`src/rtl/i2s_pkg.sv`:
```
// rtl/i2s_pkg.sv - shared I2S constants and slave receiver state encoding
package i2s_pkg;

    localparam int I2S_SLOT_BITS = 32;
    localparam int I2S_DATA_BITS = 24;

    localparam logic LRCK_LEFT = 1'b0;

    typedef enum logic [1:0] {
        HUNT,
        LEFT,
        RIGHT
    } i2s_state_t;

endpackage

```
`src/rtl/i2s_pin_sync.sv`:
```
// rtl/i2s_pin_sync.sv - 2-FF synchroniser for bck/lrck/din with registered bck rising-edge pulse
module i2s_pin_sync (
    input  logic sck,
    input  logic resetn,
    input  logic bck,
    input  logic lrck,
    input  logic din,
    output logic bck_rise,
    output logic lrck_s,
    output logic din_s
);

    logic [2:0] meta;
    logic [2:0] sync;
    logic       bck_prev;

    // lrck/din are re-registered alongside the edge pulse so all three stay aligned
    always_ff @(posedge sck or negedge resetn) begin
        if (!resetn) begin
            meta     <= 3'b000;
            sync     <= 3'b000;
            bck_prev <= 1'b0;
            bck_rise <= 1'b0;
            lrck_s   <= 1'b0;
            din_s    <= 1'b0;
        end else begin
            meta     <= {din, lrck, bck};
            sync     <= meta;
            bck_prev <= sync[0];
            bck_rise <= sync[0] & ~bck_prev;
            lrck_s   <= sync[1];
            din_s    <= sync[2];
        end
    end

endmodule

```
`src/rtl/i2s_slave_rx.sv`:
```
// rtl/i2s_slave_rx.sv - I2S slave receiver: deserialises Philips-I2S slots into I/Q sample pairs
module i2s_slave_rx
    import i2s_pkg::*;
#(
    parameter int SLOT_BITS = I2S_SLOT_BITS,
    parameter int DATA_BITS = I2S_DATA_BITS,
    parameter int TIMEOUT   = 255
) (
    input  logic                 sck,
    input  logic                 resetn,
    input  logic                 bck,
    input  logic                 lrck,
    input  logic                 din,
    output logic [DATA_BITS-1:0] sample_real,
    output logic [DATA_BITS-1:0] sample_imag,
    output logic                 sample_valid,
    output logic                 frame_error,
    output logic                 locked
);

    localparam int WD_W = $clog2(TIMEOUT + 1);
    localparam logic [5:0]      CNT_GOOD = 6'(SLOT_BITS - 1);
    localparam logic [5:0]      CNT_DATA = 6'(DATA_BITS);
    localparam logic [5:0]      CNT_MAX  = 6'd63;
    localparam logic [WD_W-1:0] WD_FIRE  = WD_W'(TIMEOUT - 1);
    localparam logic [WD_W-1:0] WD_SAT   = WD_W'(TIMEOUT);

    logic bck_rise;
    logic lrck_s;
    logic din_s;

    i2s_pin_sync u_pin_sync (
        .sck      (sck),
        .resetn   (resetn),
        .bck      (bck),
        .lrck     (lrck),
        .din      (din),
        .bck_rise (bck_rise),
        .lrck_s   (lrck_s),
        .din_s    (din_s)
    );

    i2s_state_t           state;
    logic [5:0]           cnt;
    logic [DATA_BITS-1:0] shreg;
    logic [DATA_BITS-1:0] left_hold;
    logic                 left_ok;
    logic                 lrck_prev;
    logic                 prev_valid;
    logic [WD_W-1:0]      wd;

    logic boundary;
    logic slot_good;

    assign boundary  = bck_rise && prev_valid && (lrck_s != lrck_prev);
    assign slot_good = (cnt == CNT_GOOD);

    always_ff @(posedge sck or negedge resetn) begin
        if (!resetn) begin
            state        <= HUNT;
            cnt          <= 6'd0;
            shreg        <= '0;
            left_hold    <= '0;
            left_ok      <= 1'b0;
            lrck_prev    <= 1'b0;
            prev_valid   <= 1'b0;
            wd           <= '0;
            sample_real  <= '0;
            sample_imag  <= '0;
            sample_valid <= 1'b0;
            frame_error  <= 1'b0;
            locked       <= 1'b0;
        end else begin
            sample_valid <= 1'b0;
            frame_error  <= 1'b0;

            if (bck_rise) begin
                wd         <= '0;
                lrck_prev  <= lrck_s;
                prev_valid <= 1'b1;

                if (boundary) begin
                    cnt   <= 6'd0;
                    shreg <= '0;
                    case (state)
                        HUNT: begin
                            left_ok <= 1'b0;
                            state   <= (lrck_s == LRCK_LEFT) ? LEFT : RIGHT;
                        end
                        LEFT: begin
                            if (slot_good) begin
                                left_hold <= shreg;
                                left_ok   <= 1'b1;
                            end else begin
                                frame_error <= 1'b1;
                                left_ok     <= 1'b0;
                                locked      <= 1'b0;
                            end
                            state <= RIGHT;
                        end
                        RIGHT: begin
                            // A good right slot without a good left partner is dropped silently
                            if (slot_good) begin
                                if (left_ok) begin
                                    sample_real  <= left_hold;
                                    sample_imag  <= shreg;
                                    sample_valid <= 1'b1;
                                    locked       <= 1'b1;
                                end
                            end else begin
                                frame_error <= 1'b1;
                                locked      <= 1'b0;
                            end
                            left_ok <= 1'b0;
                            state   <= LEFT;
                        end
                        default: begin
                            left_ok <= 1'b0;
                            state   <= HUNT;
                        end
                    endcase
                end else begin
                    if (cnt < CNT_DATA) begin
                        shreg <= {shreg[DATA_BITS-2:0], din_s};
                    end
                    if (cnt != CNT_MAX) begin
                        cnt <= cnt + 6'd1;
                    end
                end
            end else if (wd == WD_FIRE) begin
                // A stale lrck from before the stall must not fake a boundary on restart
                wd         <= WD_SAT;
                locked     <= 1'b0;
                left_ok    <= 1'b0;
                prev_valid <= 1'b0;
                state      <= HUNT;
            end else if (wd != WD_SAT) begin
                wd <= wd + 1'b1;
            end
        end
    end

endmodule

```
`config.mk`:
```
export PLATFORM = ihp-sg13g2
export DESIGN_NAME = i2s_slave_rx
export DESIGN_NICKNAME = d
export VERILOG_FILES = /design/src/rtl/i2s_pkg.sv /design/src/rtl/i2s_pin_sync.sv /design/src/rtl/i2s_slave_rx.sv
export SDC_FILE = /design/constraint.sdc
export NUM_CORES = 1
export LEC_CHECK = 0
export ABC_CLOCK_PERIOD_IN_PS = 2730
export BUFFER_PORTS_ARGS = -buffer_cell sg13g2_buf_2
export CORE_MARGIN = 20
export CORE_UTILIZATION = 52
export DETAILED_ROUTE_END_ITERATION = 8
export GPL_ROUTABILITY_DRIVEN = 0
export MAX_ROUTING_LAYER = Metal4
export PLACE_DENSITY = 0.74
export REMOVE_ABC_BUFFERS = 1
export SLEW_MARGIN = 20
export SYNTH_ARGS = -nofsm -noshare
export SYNTH_HDL_FRONTEND = slang
export SYNTH_SLANG_ARGS = --single-unit
export TNS_END_PERCENT = 30
```
`constraint.sdc`:
```
create_clock -name sck -period 2.73 [get_ports sck]
set_clock_uncertainty 0.1 [all_clocks]
set_input_delay 0.1365 -clock sck [delete_from_list [all_inputs] [get_ports sck]]
set_output_delay 0.1365 -clock sck [all_outputs]
set_load 0.02 [all_outputs]
```
Yosys cells after proc, flatten, opt, wreduce, memory -nomap -nowiden
Cells that the tools add are included.
{"block": "classes", "reduce_logical": 14, "addsub": 2, "bitwise_logic": 2, "muxes": 33, "n_eq_ne": 11, "n_lt_le_gt_ge": 1}
{"operator": "$mux W24", "n": 2}
{"operator": "$mux W8", "n": 3}
{"operator": "$mux W1", "n": 20}
{"operator": "$mux W6", "n": 2}
{"operator": "$reduce_and A5 Y1", "n": 2}
{"operator": "$add A8 B1 Y8 const B", "n": 1}
{"operator": "$eq A8 B8 Y1 const B", "n": 1}
{"operator": "$mux W2", "n": 4}
{"operator": "$ne A8 B8 Y1 const B", "n": 1}
{"operator": "$add A6 B1 Y6 const B", "n": 1}
{"operator": "$eq A6 B5 Y1 const B", "n": 1}
{"operator": "$lt A6 B5 Y1 const B", "n": 1}
{"operator": "$ne A3 B3 Y1 const B", "n": 2}
{"operator": "$ne A6 B6 Y1 const B", "n": 1}
{"operator": "$pmux W2 S3", "n": 1}
{"operator": "$reduce_and A2 Y1", "n": 3}
{"operator": "$reduce_bool A2 Y1", "n": 3}
{"operator": "$ne A4 B4 Y1 const B", "n": 1}
{"operator": "$reduce_and A4 Y1", "n": 1}
{"operator": "$reduce_bool A3 Y1", "n": 1}
{"operator": "$eq A2 B1 Y1 const B", "n": 1}
{"operator": "$eq A2 B2 Y1 const B", "n": 1}
{"operator": "$logic_and A1 B1 Y1", "n": 2}
{"operator": "$logic_not A2 Y1", "n": 1}
{"operator": "6 further kinds", "n": 6}
{"block": "totals", "regBits": 128, "wordCells": 82, "inputBits": 5, "output_inout_bits": 51}

Depth between registers and ports, before layout
Gate-level depths: netlist of the first run.
{"block": "logic_depth", "depth_word": 5, "ltp_mapped": 8, "ltp_nobuf": 5}

Hierarchy
Synthesis of the first run repeated with hierarchy kept, for this count alone.
{"block": "unflattened", "cells_unflattened": 387, "area_unflattened_um2": 9387.7}
{"mod": "i2s_slave_rx", "cells_per_inst": 376, "seq_area_each_um2": 5780.7, "instances": 1, "area_each_um2": 8885.1}
{"mod": "i2s_pin_sync", "cells_per_inst": 11, "seq_area_each_um2": 489.9, "instances": 1, "area_each_um2": 502.6}

Least setup slack after synthesis of the first run
OpenSTA, ideal clock, no wires.
{"block": "synth_timing", "path_type": "flip-flop to flip-flop", "from": "reg u_pin_sync.bck_rise", "to": "reg sample_imag[10]", "arrival_time_ns": 1.202, "period_less_slack_ns": 1.424, "slack_ns": 1.306, "setup_time_ns": 0.122, "t_required_ns": 2.508, "path_stages_with_launch": 9, "n_path_buf": 3, "path_cell_list": "dfrbpq_1 -> buf_2 -> inv_2 -> nor3_2 -> nand2_1 -> nor3_2 -> buf_4 -> buf_4 -> mux2_1"}
{"block": "synth_between", "elab_chain_len": 3}
{"element": "start: declaration", "line_no": "i2s_pin_sync.sv:8", "source": "output logic bck_rise,"}
{"element": "start signal: assignment", "line_no": "i2s_pin_sync.sv:30", "source": "bck_rise <= sync[0] & ~bck_prev;"}
{"element": "$logic_and A1 B1 Y1 (2 in series)", "line_no": "i2s_slave_rx.sv:55", "source": "assign boundary = bck_rise && prev_valid && (lrck_s != lrck_prev);"}
{"element": "$reduce_and A5 Y1 (no line) *"}
{"element": "end signal: assignment", "line_no": "i2s_slave_rx.sv:106", "source": "sample_imag <= shreg;"}
{"element": "end: declaration", "line_no": "i2s_slave_rx.sv:15", "source": "output logic [DATA_BITS-1:0] sample_imag,"}
Every way passes the cells marked *; elsewhere a longest branch is shown, timed or not.
A chain may end at the register's enable or synchronous reset.

Worst setup path after layout of the first run
{"block": "layout_timing", "from": "reg cnt[3]", "to": "reg sample_real[18]"}
{"block": "layout_between", "elab_chain_len": 2}
{"element": "start: declaration", "line_no": "i2s_slave_rx.sv:44", "source": "logic [5:0] cnt;"}
{"element": "start signal: assignment", "line_no": "i2s_slave_rx.sv:127", "source": "cnt <= cnt + 6'd1;"}
{"element": "$eq A6 B5 Y1", "line_no": "i2s_slave_rx.sv:56", "source": "assign slot_good = (cnt == CNT_GOOD);"}
{"element": "$reduce_and A5 Y1 (no line)"}
{"element": "end signal: assignment", "line_no": "i2s_slave_rx.sv:105", "source": "sample_real <= left_hold;"}
{"element": "end: declaration", "line_no": "i2s_slave_rx.sv:14", "source": "output logic [DATA_BITS-1:0] sample_real,"}
Every way passes these cells.

==> impl_metrics.csv, run 1 <==
group,metric,value,unit
power_and_ir_drop,finalPower,4170,uW
power_and_ir_drop,cellLeakagePower,0.462,uW
sta,setup_viol,0,
clock_network,root_buffer,"buf_4",
clock_network,cts.path.max_buffers,3,
sta,fmax,525,MHz
worst_setup_path,critPathRequiredTime,2.93,ns
clock_network,cts_buffers,49,
route,drc,0,
route,wirelength,13500,um
route,ant_nets,0,
worst_hold_path,whs_path_depth,2,
worst_setup_path,cp.arrival,2.10,ns
floorplanning,die_area,29700,sq um
global_routing,grt_pass1_vias,3298,
worst_hold_path,hold-path-endpoint,"u_pin_sync.meta[2]",
cells_and_area,layout_commonest_cell,"dfrbpq_1",
outcome,failed_checks,"fanout limit",
floorplanning,boundaryPins,56,
sta,relSlewSlack,85.5,%
sta,rsz0062_at_grt,"no",
cells_and_area,syn_to_final_growth,17.3,%
global_routing,grt_max_degree,17,
route,drtIter0Drc,103,
placed_design,dp_hpwl,9460,um
route,wire_per_inst,26.5,um
floorplanning,core_area,17000,sq um
yosys,synthMuxAreaShare,14.7,%
sta,slew_viol_final,0,
yosys,synth_comb_area_leader,"multiplexers",
worst_setup_path,worst-r2r-cell-count,7,
worst_setup_path,r2r_slack,0.82,ns
sta,finalWorstSetupSlack,0.825,ns
yosys,syn_area_per_cell,24.3,sq um
cells_and_area,nets,516,
worst_hold_path,min-delay-start,"din",
floorplanning,taps,0,
global_routing,grt-ovfl-total,0,
route,metal2_length,7220,um
worst_setup_path,worstSetupStartpoint,"cnt[3]",
power_and_ir_drop,ir_drop,3.29,mV
clock_network,clk_pin_slew,0.04,ns
worst_setup_path,worstReg2RegEnd,"sample_real[18]",
yosys,syn-instance-count,376,
sta,period_needed,1.91,ns
worst_setup_path,critPathCaptureType,"flip-flop",
route,drt-pass1-iter-count,4,
flow_run,maxCapViolCount,0,
placed_design,place_ws,0.830,ns
yosys,synth_seq_area_share,68.7,%
route,metal4_length,178,um
yosys,yosys-top-cells-area,"dfrbpq_1, mux2_1, nand2_1, a21oi_1, nor2_1",
yosys,synth_xor_area_share,0.955,%
floorplanning,rows,34,
outcome,outcome,"finished with violations",
sta,fin_crit_sh,69.8,%
clock_network,cts_setup_buffers,0,
sta,worstMarginPinSlew,0.364,ns
cells_and_area,final_cell_mix,"dfrbpq_1, mux2_1, nand2_1, buf_2, buf_1",
yosys,yosys.area_share.simple,9.55,%
route,wl_metal3,6100,um
yosys,synth_top_cell_by_area,"dfrbpq_1",
sta,hold_violations,0,
route,vias,3101,
yosys,synth_cell_types,23,
yosys,yosys_warnings,1,
worst_setup_path,reg2reg_from,"cnt[3]",
floorplanning,chipWidth,172,um
worst_setup_path,critPathLaunchType,"flip-flop",
yosys,synth_compound_area_share,4.02,%
floorplanning,die_h,172,um
route,avgViaCountPerCell,6.09,
yosys,ys_ff_latch,128,
global_routing,track_usage,8.84,%
clock_network,cts_tree,"done",
global_routing,antenna_found_initial,0,
global_routing,grt_pass1_wl,21600,um
clock_network,cts_num_sinks,128,
floorplanning,initial_core_util,53.8,%
clock_network,clock_latency,0.42,ns
sta,drv_fanout,1,
yosys,synth_area,9120,sq um
clock_network,post_cts_resized,0,
worst_hold_path,holdCritPathClass,"in2reg",
worst_setup_path,crit_type,"reg2reg",
placed_design,port_buffers,55,
clock_network,cts_max_level,5,
cells_and_area,num_antenna_cells,0,
yosys,synth_top_area_share,68.7,%
worst_setup_path,critical_path.max_fanout,8,
cells_and_area,postLayoutCoreUtil,63.1,%
sta,whs,0.0757,ns
power_and_ir_drop,power_per_cell_area,390,nW/um^2
cells_and_area,drive_gt1_share,21.4,%
[stage by stage]
| step | instance area (sq um) | setup TNS (ns) | cells |
|---|---|---|---|
| floorplan | 8970 | -10.14 | 359 |
| global placement | 9780 | 0 | 456 |
| detailed placement | 9780 | 0 | 456 |
| CTS | 10700 | 0 | 509 |
| global route | 10700 | 0 | 509 |
| finish | 10700 | 0 | 509 |
[timing repair]
item | CTS | global route
endpoints found under the hold margin | 6 | 0
setup endpoints to repair | 0 | 0
hold buffers | 4 | 0
[worst max-delay path by stage]
stage               depth (start not counted)  slack, ns               to
floorplan                                   5      -0.21   sample_imag[0]
global placement                            7       0.87  sample_imag[18]
detailed placement                          7       0.83  sample_real[18]
CTS                                         7       0.82  sample_real[18]
global route                                7       0.69  sample_real[18]
finish                                      7       0.82  sample_real[18]
[worst max-delay path, cell delays in order, from the launching register on]
cell	delay (ns)
dfrbpq_1	0.22
nand3_1	0.12
nor3_1	0.17
nand2_1	0.14
nor3_2	0.31
buf_1	0.28
buf_1	0.24
mux2_1	0.21
[per-layer routing]
layer	up-vias	global-route usage, %	part of all wire, %
Metal1	1659	-	-
Metal2	1415	15.7	54
Metal3	27	10.3	45
Metal4	0	0	1.3
Metal5	-	-	0
[report_power, final]
part | internal, uW | switching (uW)
logic | 47.5 | 71.6
clock network | 868 | 518
registers | 2620 | 42.2
total | 3540 | 632
[logic make-up after synthesis]
kind of cell    after synthesis
flops                       128
buf+inv                      23
compound gates               40
simple gates                105
xor+xnor                      6
mux                          74
[synthesized netlist by cell type]
library cell,n
a21oi_1,32
and2_1,3
inv_1,5
nor3_1,9
buf_2,6
buf_1,9
mux2_1,74
and3_1,4
nor2_2,1
nand3_1,5
nor2_1,15
and4_1,1
xnor2_1,3
nor3_2,2
inv_2,1
o21ai_1,7
buf_4,2
xor2_1,3
a21o_1,1
nor2b_1,6
nand3b_1,3
nand2_1,56
dfrbpq_1,128
[area by class of cell]
type,count,area [sq um]
multi-input cells,225,2670
repair buffers,101,871
fillers,791,6270
clock buffers,49,856
inverters,6,34.5
flip-flops and latches,128,6270
[state kept, by name, indices dropped and copies added (netlist names), 2 cells and up]
signal and flops:
sample_real 24, left_hold 24, state 2, u_pin_sync.sync 3, cnt 6, u_pin_sync.meta 3, shreg 24, wd 8
sample_imag 24
Note: power is estimated with default switching activity, not from simulation.
==> run 2: changes to the inputs <==
Settings changed: ABC_CLOCK_PERIOD_IN_PS 2730 to 1950.
Clock period 2.73 ns to 1.95 ns, I/O delays scaled along.
==> run 2 against run 1 <==
Against the previous run:
- the flow still finishes with violations (fanout limit)
- clock-buffer cell count is the same
- cell area rose by 0.56%
- first-iteration DRC count up 30%
- routed wire length increased by 2.0%
- non-clock buffer count grew 5
- register-to-register slack lost 0.54 ns
- setup slack worse by 0.54 ns
- cell count is 0.98% higher
- critical path depth did not move
- core utilization is 0.35 points higher
- sequential share of layout area fell by 0.33 points
==> impl_metrics.csv, run 2 (synthesized netlist as in run 1, its figures left out) <==
group,metric,value,unit
cells_and_area,nets,521,
power_and_ir_drop,cellLeakagePower,0.459,uW
worst_setup_path,worst-r2r-cell-count,7,
global_routing,grt_max_degree,17,
floorplanning,taps,0,
route,wire_per_inst,26.8,um
cells_and_area,num_antenna_cells,0,
cells_and_area,fillCellCount,790,
power_and_ir_drop,ir_drop,4.72,mV
worst_setup_path,critPathRequiredTime,2.15,ns
clock_network,cts.path.max_buffers,3,
worst_setup_path,worstReg2RegEnd,"sample_real[0]",
route,vias,3181,
placed_design,place_ws,0.286,ns
worst_hold_path,min-delay-start,"din",
worst_setup_path,critical_path.max_fanout,8,
worst_setup_path,cp.arrival,1.86,ns
clock_network,cts_setup_buffers,0,
worst_setup_path,slowest_stage,"buf_1",
outcome,failed_checks,"fanout limit",
cells_and_area,drive_gt1_share,22.2,%
sta,period_needed,1.66,ns
power_and_ir_drop,power_per_cell_area,543,nW/um^2
global_routing,grt-ovfl-total,0,
route,avgViaCountPerCell,6.19,
route,ant_nets,0,
sta,fin_crit_sh,85.3,%
placed_design,dp_hpwl,9940,um
sta,worstMarginPinSlew,0.516,ns
sta,slew_viol_final,0,
route,drtIter0Drc,134,
floorplanning,die_area,29700,sq um
worst_setup_path,crit_family,"simple AND/OR/NAND/NOR gates",
worst_setup_path,slowest_delay,0.23,ns
cells_and_area,layout_commonest_cell,"dfrbpq_1",
cells_and_area,syn_to_final_growth,18.0,%
sta,hold_violations,0,
worst_hold_path,hold-path-endpoint,"u_pin_sync.meta[2]",
floorplanning,chipWidth,172,um
floorplanning,boundaryPins,56,
route,wirelength,13800,um
floorplanning,die_h,172,um
placed_design,port_buffers,55,
global_routing,grt_pass1_wl,22400,um
floorplanning,core_area,17000,sq um
clock_network,cts_buffers,49,
worst_setup_path,critPathLaunchType,"flip-flop",
worst_hold_path,whs_path_depth,2,
cells_and_area,postLayoutCoreUtil,63.4,%
cells_and_area,final_cell_mix,"dfrbpq_1, mux2_1, buf_2, nand2_1, buf_1",
clock_network,root_buffer,"buf_4",
clock_network,cts_tree,"done",
global_routing,antenna_found_initial,0,
worst_setup_path,crit_type,"reg2reg",
clock_network,clk_pin_slew,0.04,ns
worst_setup_path,reg2reg_from,"cnt[3]",
worst_hold_path,holdCritPathClass,"in2reg",
clock_network,cts_num_sinks,128,
floorplanning,initial_core_util,53.8,%
worst_setup_path,critPathCaptureType,"flip-flop",
sta,finalWorstSetupSlack,0.286,ns
worst_setup_path,crit_chain,"nand3_1, nor3_1, nand2_1, nor3_2, buf_2, buf_1, mux2_1",
route,drt-pass1-iter-count,4,
sta,drv_fanout,1,
floorplanning,rows,34,
flow_run,maxCapViolCount,0,
route,drc,0,
outcome,outcome,"finished with violations",
worst_setup_path,r2r_slack,0.29,ns
sta,setup_viol,0,
sta,rsz0062_at_grt,"no",
sta,relSlewSlack,79.4,%
global_routing,track_usage,9.09,%
clock_network,cts_max_level,5,
global_routing,grt_pass1_vias,3413,
clock_network,clock_latency,0.42,ns
sta,fmax,601,MHz
sta,whs,0.0380,ns
worst_setup_path,cp_num_buf_inv,2,
==> run 2: changes by cell type in the layout (fill, tap and decap cells not counted), sizes merged <==
| cell | delta |
|---|---|
| buf | +5 |
==> run 2: metrics by stage <==
step	std cells	power [uW]	TNS [ns]	cell area, sq um
floorplan	359	3840	-51.60	8970
global placement	461	3920	0	9840
detailed placement	461	3930	0	9840
CTS	514	5850	0	10800
global route	514	6010	0	10800
finish	514	5840	0	10800
==> run 2: report_power, final <==
group	switching (uW)	internal (uW)	total, uW
clock network	723	1220	1940
logic	106	68.1	174
registers	57.7	3670	3730
==> run 2: how the worst max path moves through the flow <==
stage	start	end	slack [ns]	depth (start not counted)
floorplan	u_pin_sync.bck_rise	sample_imag[0]	-0.99	5
global placement	cnt[3]	sample_real[10]	0.37	7
detailed placement	cnt[3]	sample_imag[9]	0.29	7
CTS	cnt[3]	sample_real[0]	0.28	7
global route	cnt[3]	sample_real[9]	0.21	7
finish	cnt[3]	sample_real[0]	0.29	7
==> run 2: area by class of cell <==
type	instances	area [sq um]	area share [%]
clock buffers	49	856	7.96
inverters	6	34.5	0.320
multi-input cells	225	2670	24.8
flip-flops and latches	128	6270	58.3
repair buffers	106	931	8.65
==> run 2: routing by layer <==
layer / wire (um) / global-route usage, %
Metal2: 7470 / 16.5
Metal3: 6040 / 10.3
Metal4: 263 / 0.170
Metal5: 0 / -
==> run 2: timing repair <==
action	in CTS	in global routing
hold buffers	4	0
hold endpoints to repair	15	0
gates resized for setup	0	0
==> run 3: changes to the inputs <==
Settings changed: GPL_TIMING_DRIVEN from default to 0.
==> run 3 against run 2 <==
Against the previous run:
- the run still ends with fanout limit unresolved
- combinational power about the same
- clock-buffer cell count stayed put
- critical path depth grew 4
- fmax shrank 9.6%
- sequential power hardly changed
- register-to-register slack got worse by 0.18 ns
- global-route usage increased by 0.38 points
- die area is the same
- hold slack worse by 0.0017 ns
- largest power group unchanged
==> impl_metrics.csv, run 3 (synthesized netlist as in run 1, its figures left out) <==
group,metric,value,unit
sta,relSlewSlack,87.1,%
route,drt-pass1-iter-count,4,
route,drtIter0Drc,137,
floorplanning,boundaryPins,56,
clock_network,clk_pin_slew,0.04,ns
sta,hold_violations,0,
worst_setup_path,critPathLaunchType,"flip-flop",
cells_and_area,syn_to_final_growth,18.4,%
floorplanning,core_area,17000,sq um
placed_design,port_buffers,55,
sta,fmax,543,MHz
power_and_ir_drop,p_sw,898,uW
power_and_ir_drop,p_int,4950,uW
sta,worstMarginPinSlew,0.324,ns
global_routing,grt_pass1_wl,22700,um
route,vias,3186,
sta,rsz0062_at_grt,"yes",
worst_setup_path,critPathCaptureType,"flip-flop",
global_routing,grt_pass1_vias,3406,
power_and_ir_drop,combPwrFrac,3.0,%
cells_and_area,seq_area,6270,sq um
flow_run,maxCapViolCount,0,
power_and_ir_drop,swShare,15.3,%
cells_and_area,layout_commonest_cell,"dfrbpq_1",
worst_hold_path,holdCritPathClass,"in2reg",
clock_network,cts_tree,"done",
route,wire_per_inst,28.3,um
clock_network,cts_num_sinks,128,
sta,fin_crit_sh,94.4,%
worst_setup_path,critPathRequiredTime,2.16,ns
sta,slew_viol_final,0,
cells_and_area,drive_gt1_share,23.3,%
route,ant_nets,0,
cells_and_area,multiInputGateArea,2670,sq um
cells_and_area,postLayoutCoreUtil,63.7,%
clock_network,root_buffer,"buf_4",
sta,fin_tns_setup,0,ns
worst_setup_path,worstSetupStartpoint,"u_pin_sync.bck_rise",
global_routing,grt_max_degree,17,
floorplanning,rows,34,
worst_hold_path,min-delay-start,"din",
route,wirelength,14600,um
clock_network,cts_max_level,5,
sta,setup_viol,0,
floorplanning,initial_core_util,53.8,%
worst_setup_path,reg2reg_from,"u_pin_sync.bck_rise",
cells_and_area,nets,522,
power_and_ir_drop,finalPower,5850,uW
placed_design,dp_hpwl,10000,um
worst_setup_path,crit_type,"reg2reg",
route,drc,0,
route,avgViaCountPerCell,6.19,
cells_and_area,fillCellCount,775,
power_and_ir_drop,pwr-share-seq,63.7,%
placed_design,place_ws,-0.616,ns
power_and_ir_drop,ir_drop,4.79,mV
global_routing,track_usage,9.47,%
outcome,outcome,"finished with violations",
floorplanning,chipWidth,172,um
clock_network,cts_buffers,49,
outcome,failed_checks,"fanout limit",
sta,period_needed,1.84,ns
floorplanning,die_area,29700,sq um
power_and_ir_drop,cellLeakagePower,0.459,uW
worst_setup_path,cp.arrival,2.05,ns
clock_network,clock_latency,0.43,ns
cells_and_area,final_cell_mix,"dfrbpq_1, mux2_1, buf_2, nand2_1, buf_1",
floorplanning,taps,0,
clock_network,cts.path.max_buffers,3,
power_and_ir_drop,power.share.clock,33.2,%
power_and_ir_drop,power_per_cell_area,542,nW/um^2
cells_and_area,num_antenna_cells,0,
worst_setup_path,critical_path.max_fanout,8,
global_routing,grt-ovfl-total,0,
sta,drv_fanout,1,
floorplanning,die_h,172,um
global_routing,antenna_found_initial,0,
sta,finalWorstSetupSlack,0.109,ns
[run 3: layout make-up]
class,count,share of cell area [%]
inverters,6,0.319
multi-input cells,225,24.7
clock buffers,49,7.93
flip-flops and latches,128,58.0
repair buffers,107,9.02
[run 3: power by group through the flow]
stage | registers, uW | logic [uW] | clock network, uW
finish | 3730 | 177 | 1950
global route | 3730 | 196 | 2090
CTS | 3730 | 176 | 1960
detailed placement | 3760 | 171 | 0
global placement | 3770 | 140 | 0
floorplan | 3750 | 88.7 | 0
[run 3: final timing paths]
check                                     endpoint  slack [ns]  cells after the start
worst max-delay path               sample_imag[22]        0.11                     11
worst min-delay path            u_pin_sync.meta[2]        0.04                      2
worst max register to register     sample_imag[22]        0.11                     11
worst min register to register  u_pin_sync.sync[1]        0.09                      0
max in group asynchronous             left_hold[1]        1.27                      4
min in group asynchronous                   cnt[1]        0.10                      3
[run 3: layer usage]
| layer | global-route usage, % | up-vias | wire length [um] |
|---|---|---|---|
| Metal5 | - | - | 0 |
| Metal3 | 10.6 | 29 | 6430 |
| Metal2 | 17.5 | 1482 | 7960 |
| Metal1 | - | 1675 | - |
| Metal4 | 0.0155 | 0 | 165 |
[run 3: critical path, stage by stage (launching register included)]
cell      delay [ns]
dfrbpq_1        0.18
buf_2           0.14
inv_2           0.09
nor3_2          0.11
buf_2           0.12
buf_2           0.12
nand2_1         0.10
nor3_2          0.18
buf_1           0.11
buf_2           0.15
buf_4           0.16
mux2_1          0.17
[run 3: timing repair]
item,in CTS,in global routing
setup buffers,2,0
endpoints found under the hold margin,3,1
pin swaps,2,1
endpoints found under the setup margin,72,28
hold buffers,3,1
gates resized for setup,15,3
[run 3: metrics by stage]
| step | hold slack [ns] | cells | cell area, sq um |
|---|---|---|---|
| after detailed placement | 0.0842 | 461 | 9810 |
| after CTS | 0.0186 | 514 | 10800 |
| after floorplan | 0.0297 | 359 | 8970 |
| after global routing | 0.00409 | 515 | 10800 |
| after global placement | 0.0844 | 414 | 9470 |
| final | 0.0363 | 515 | 10800 |
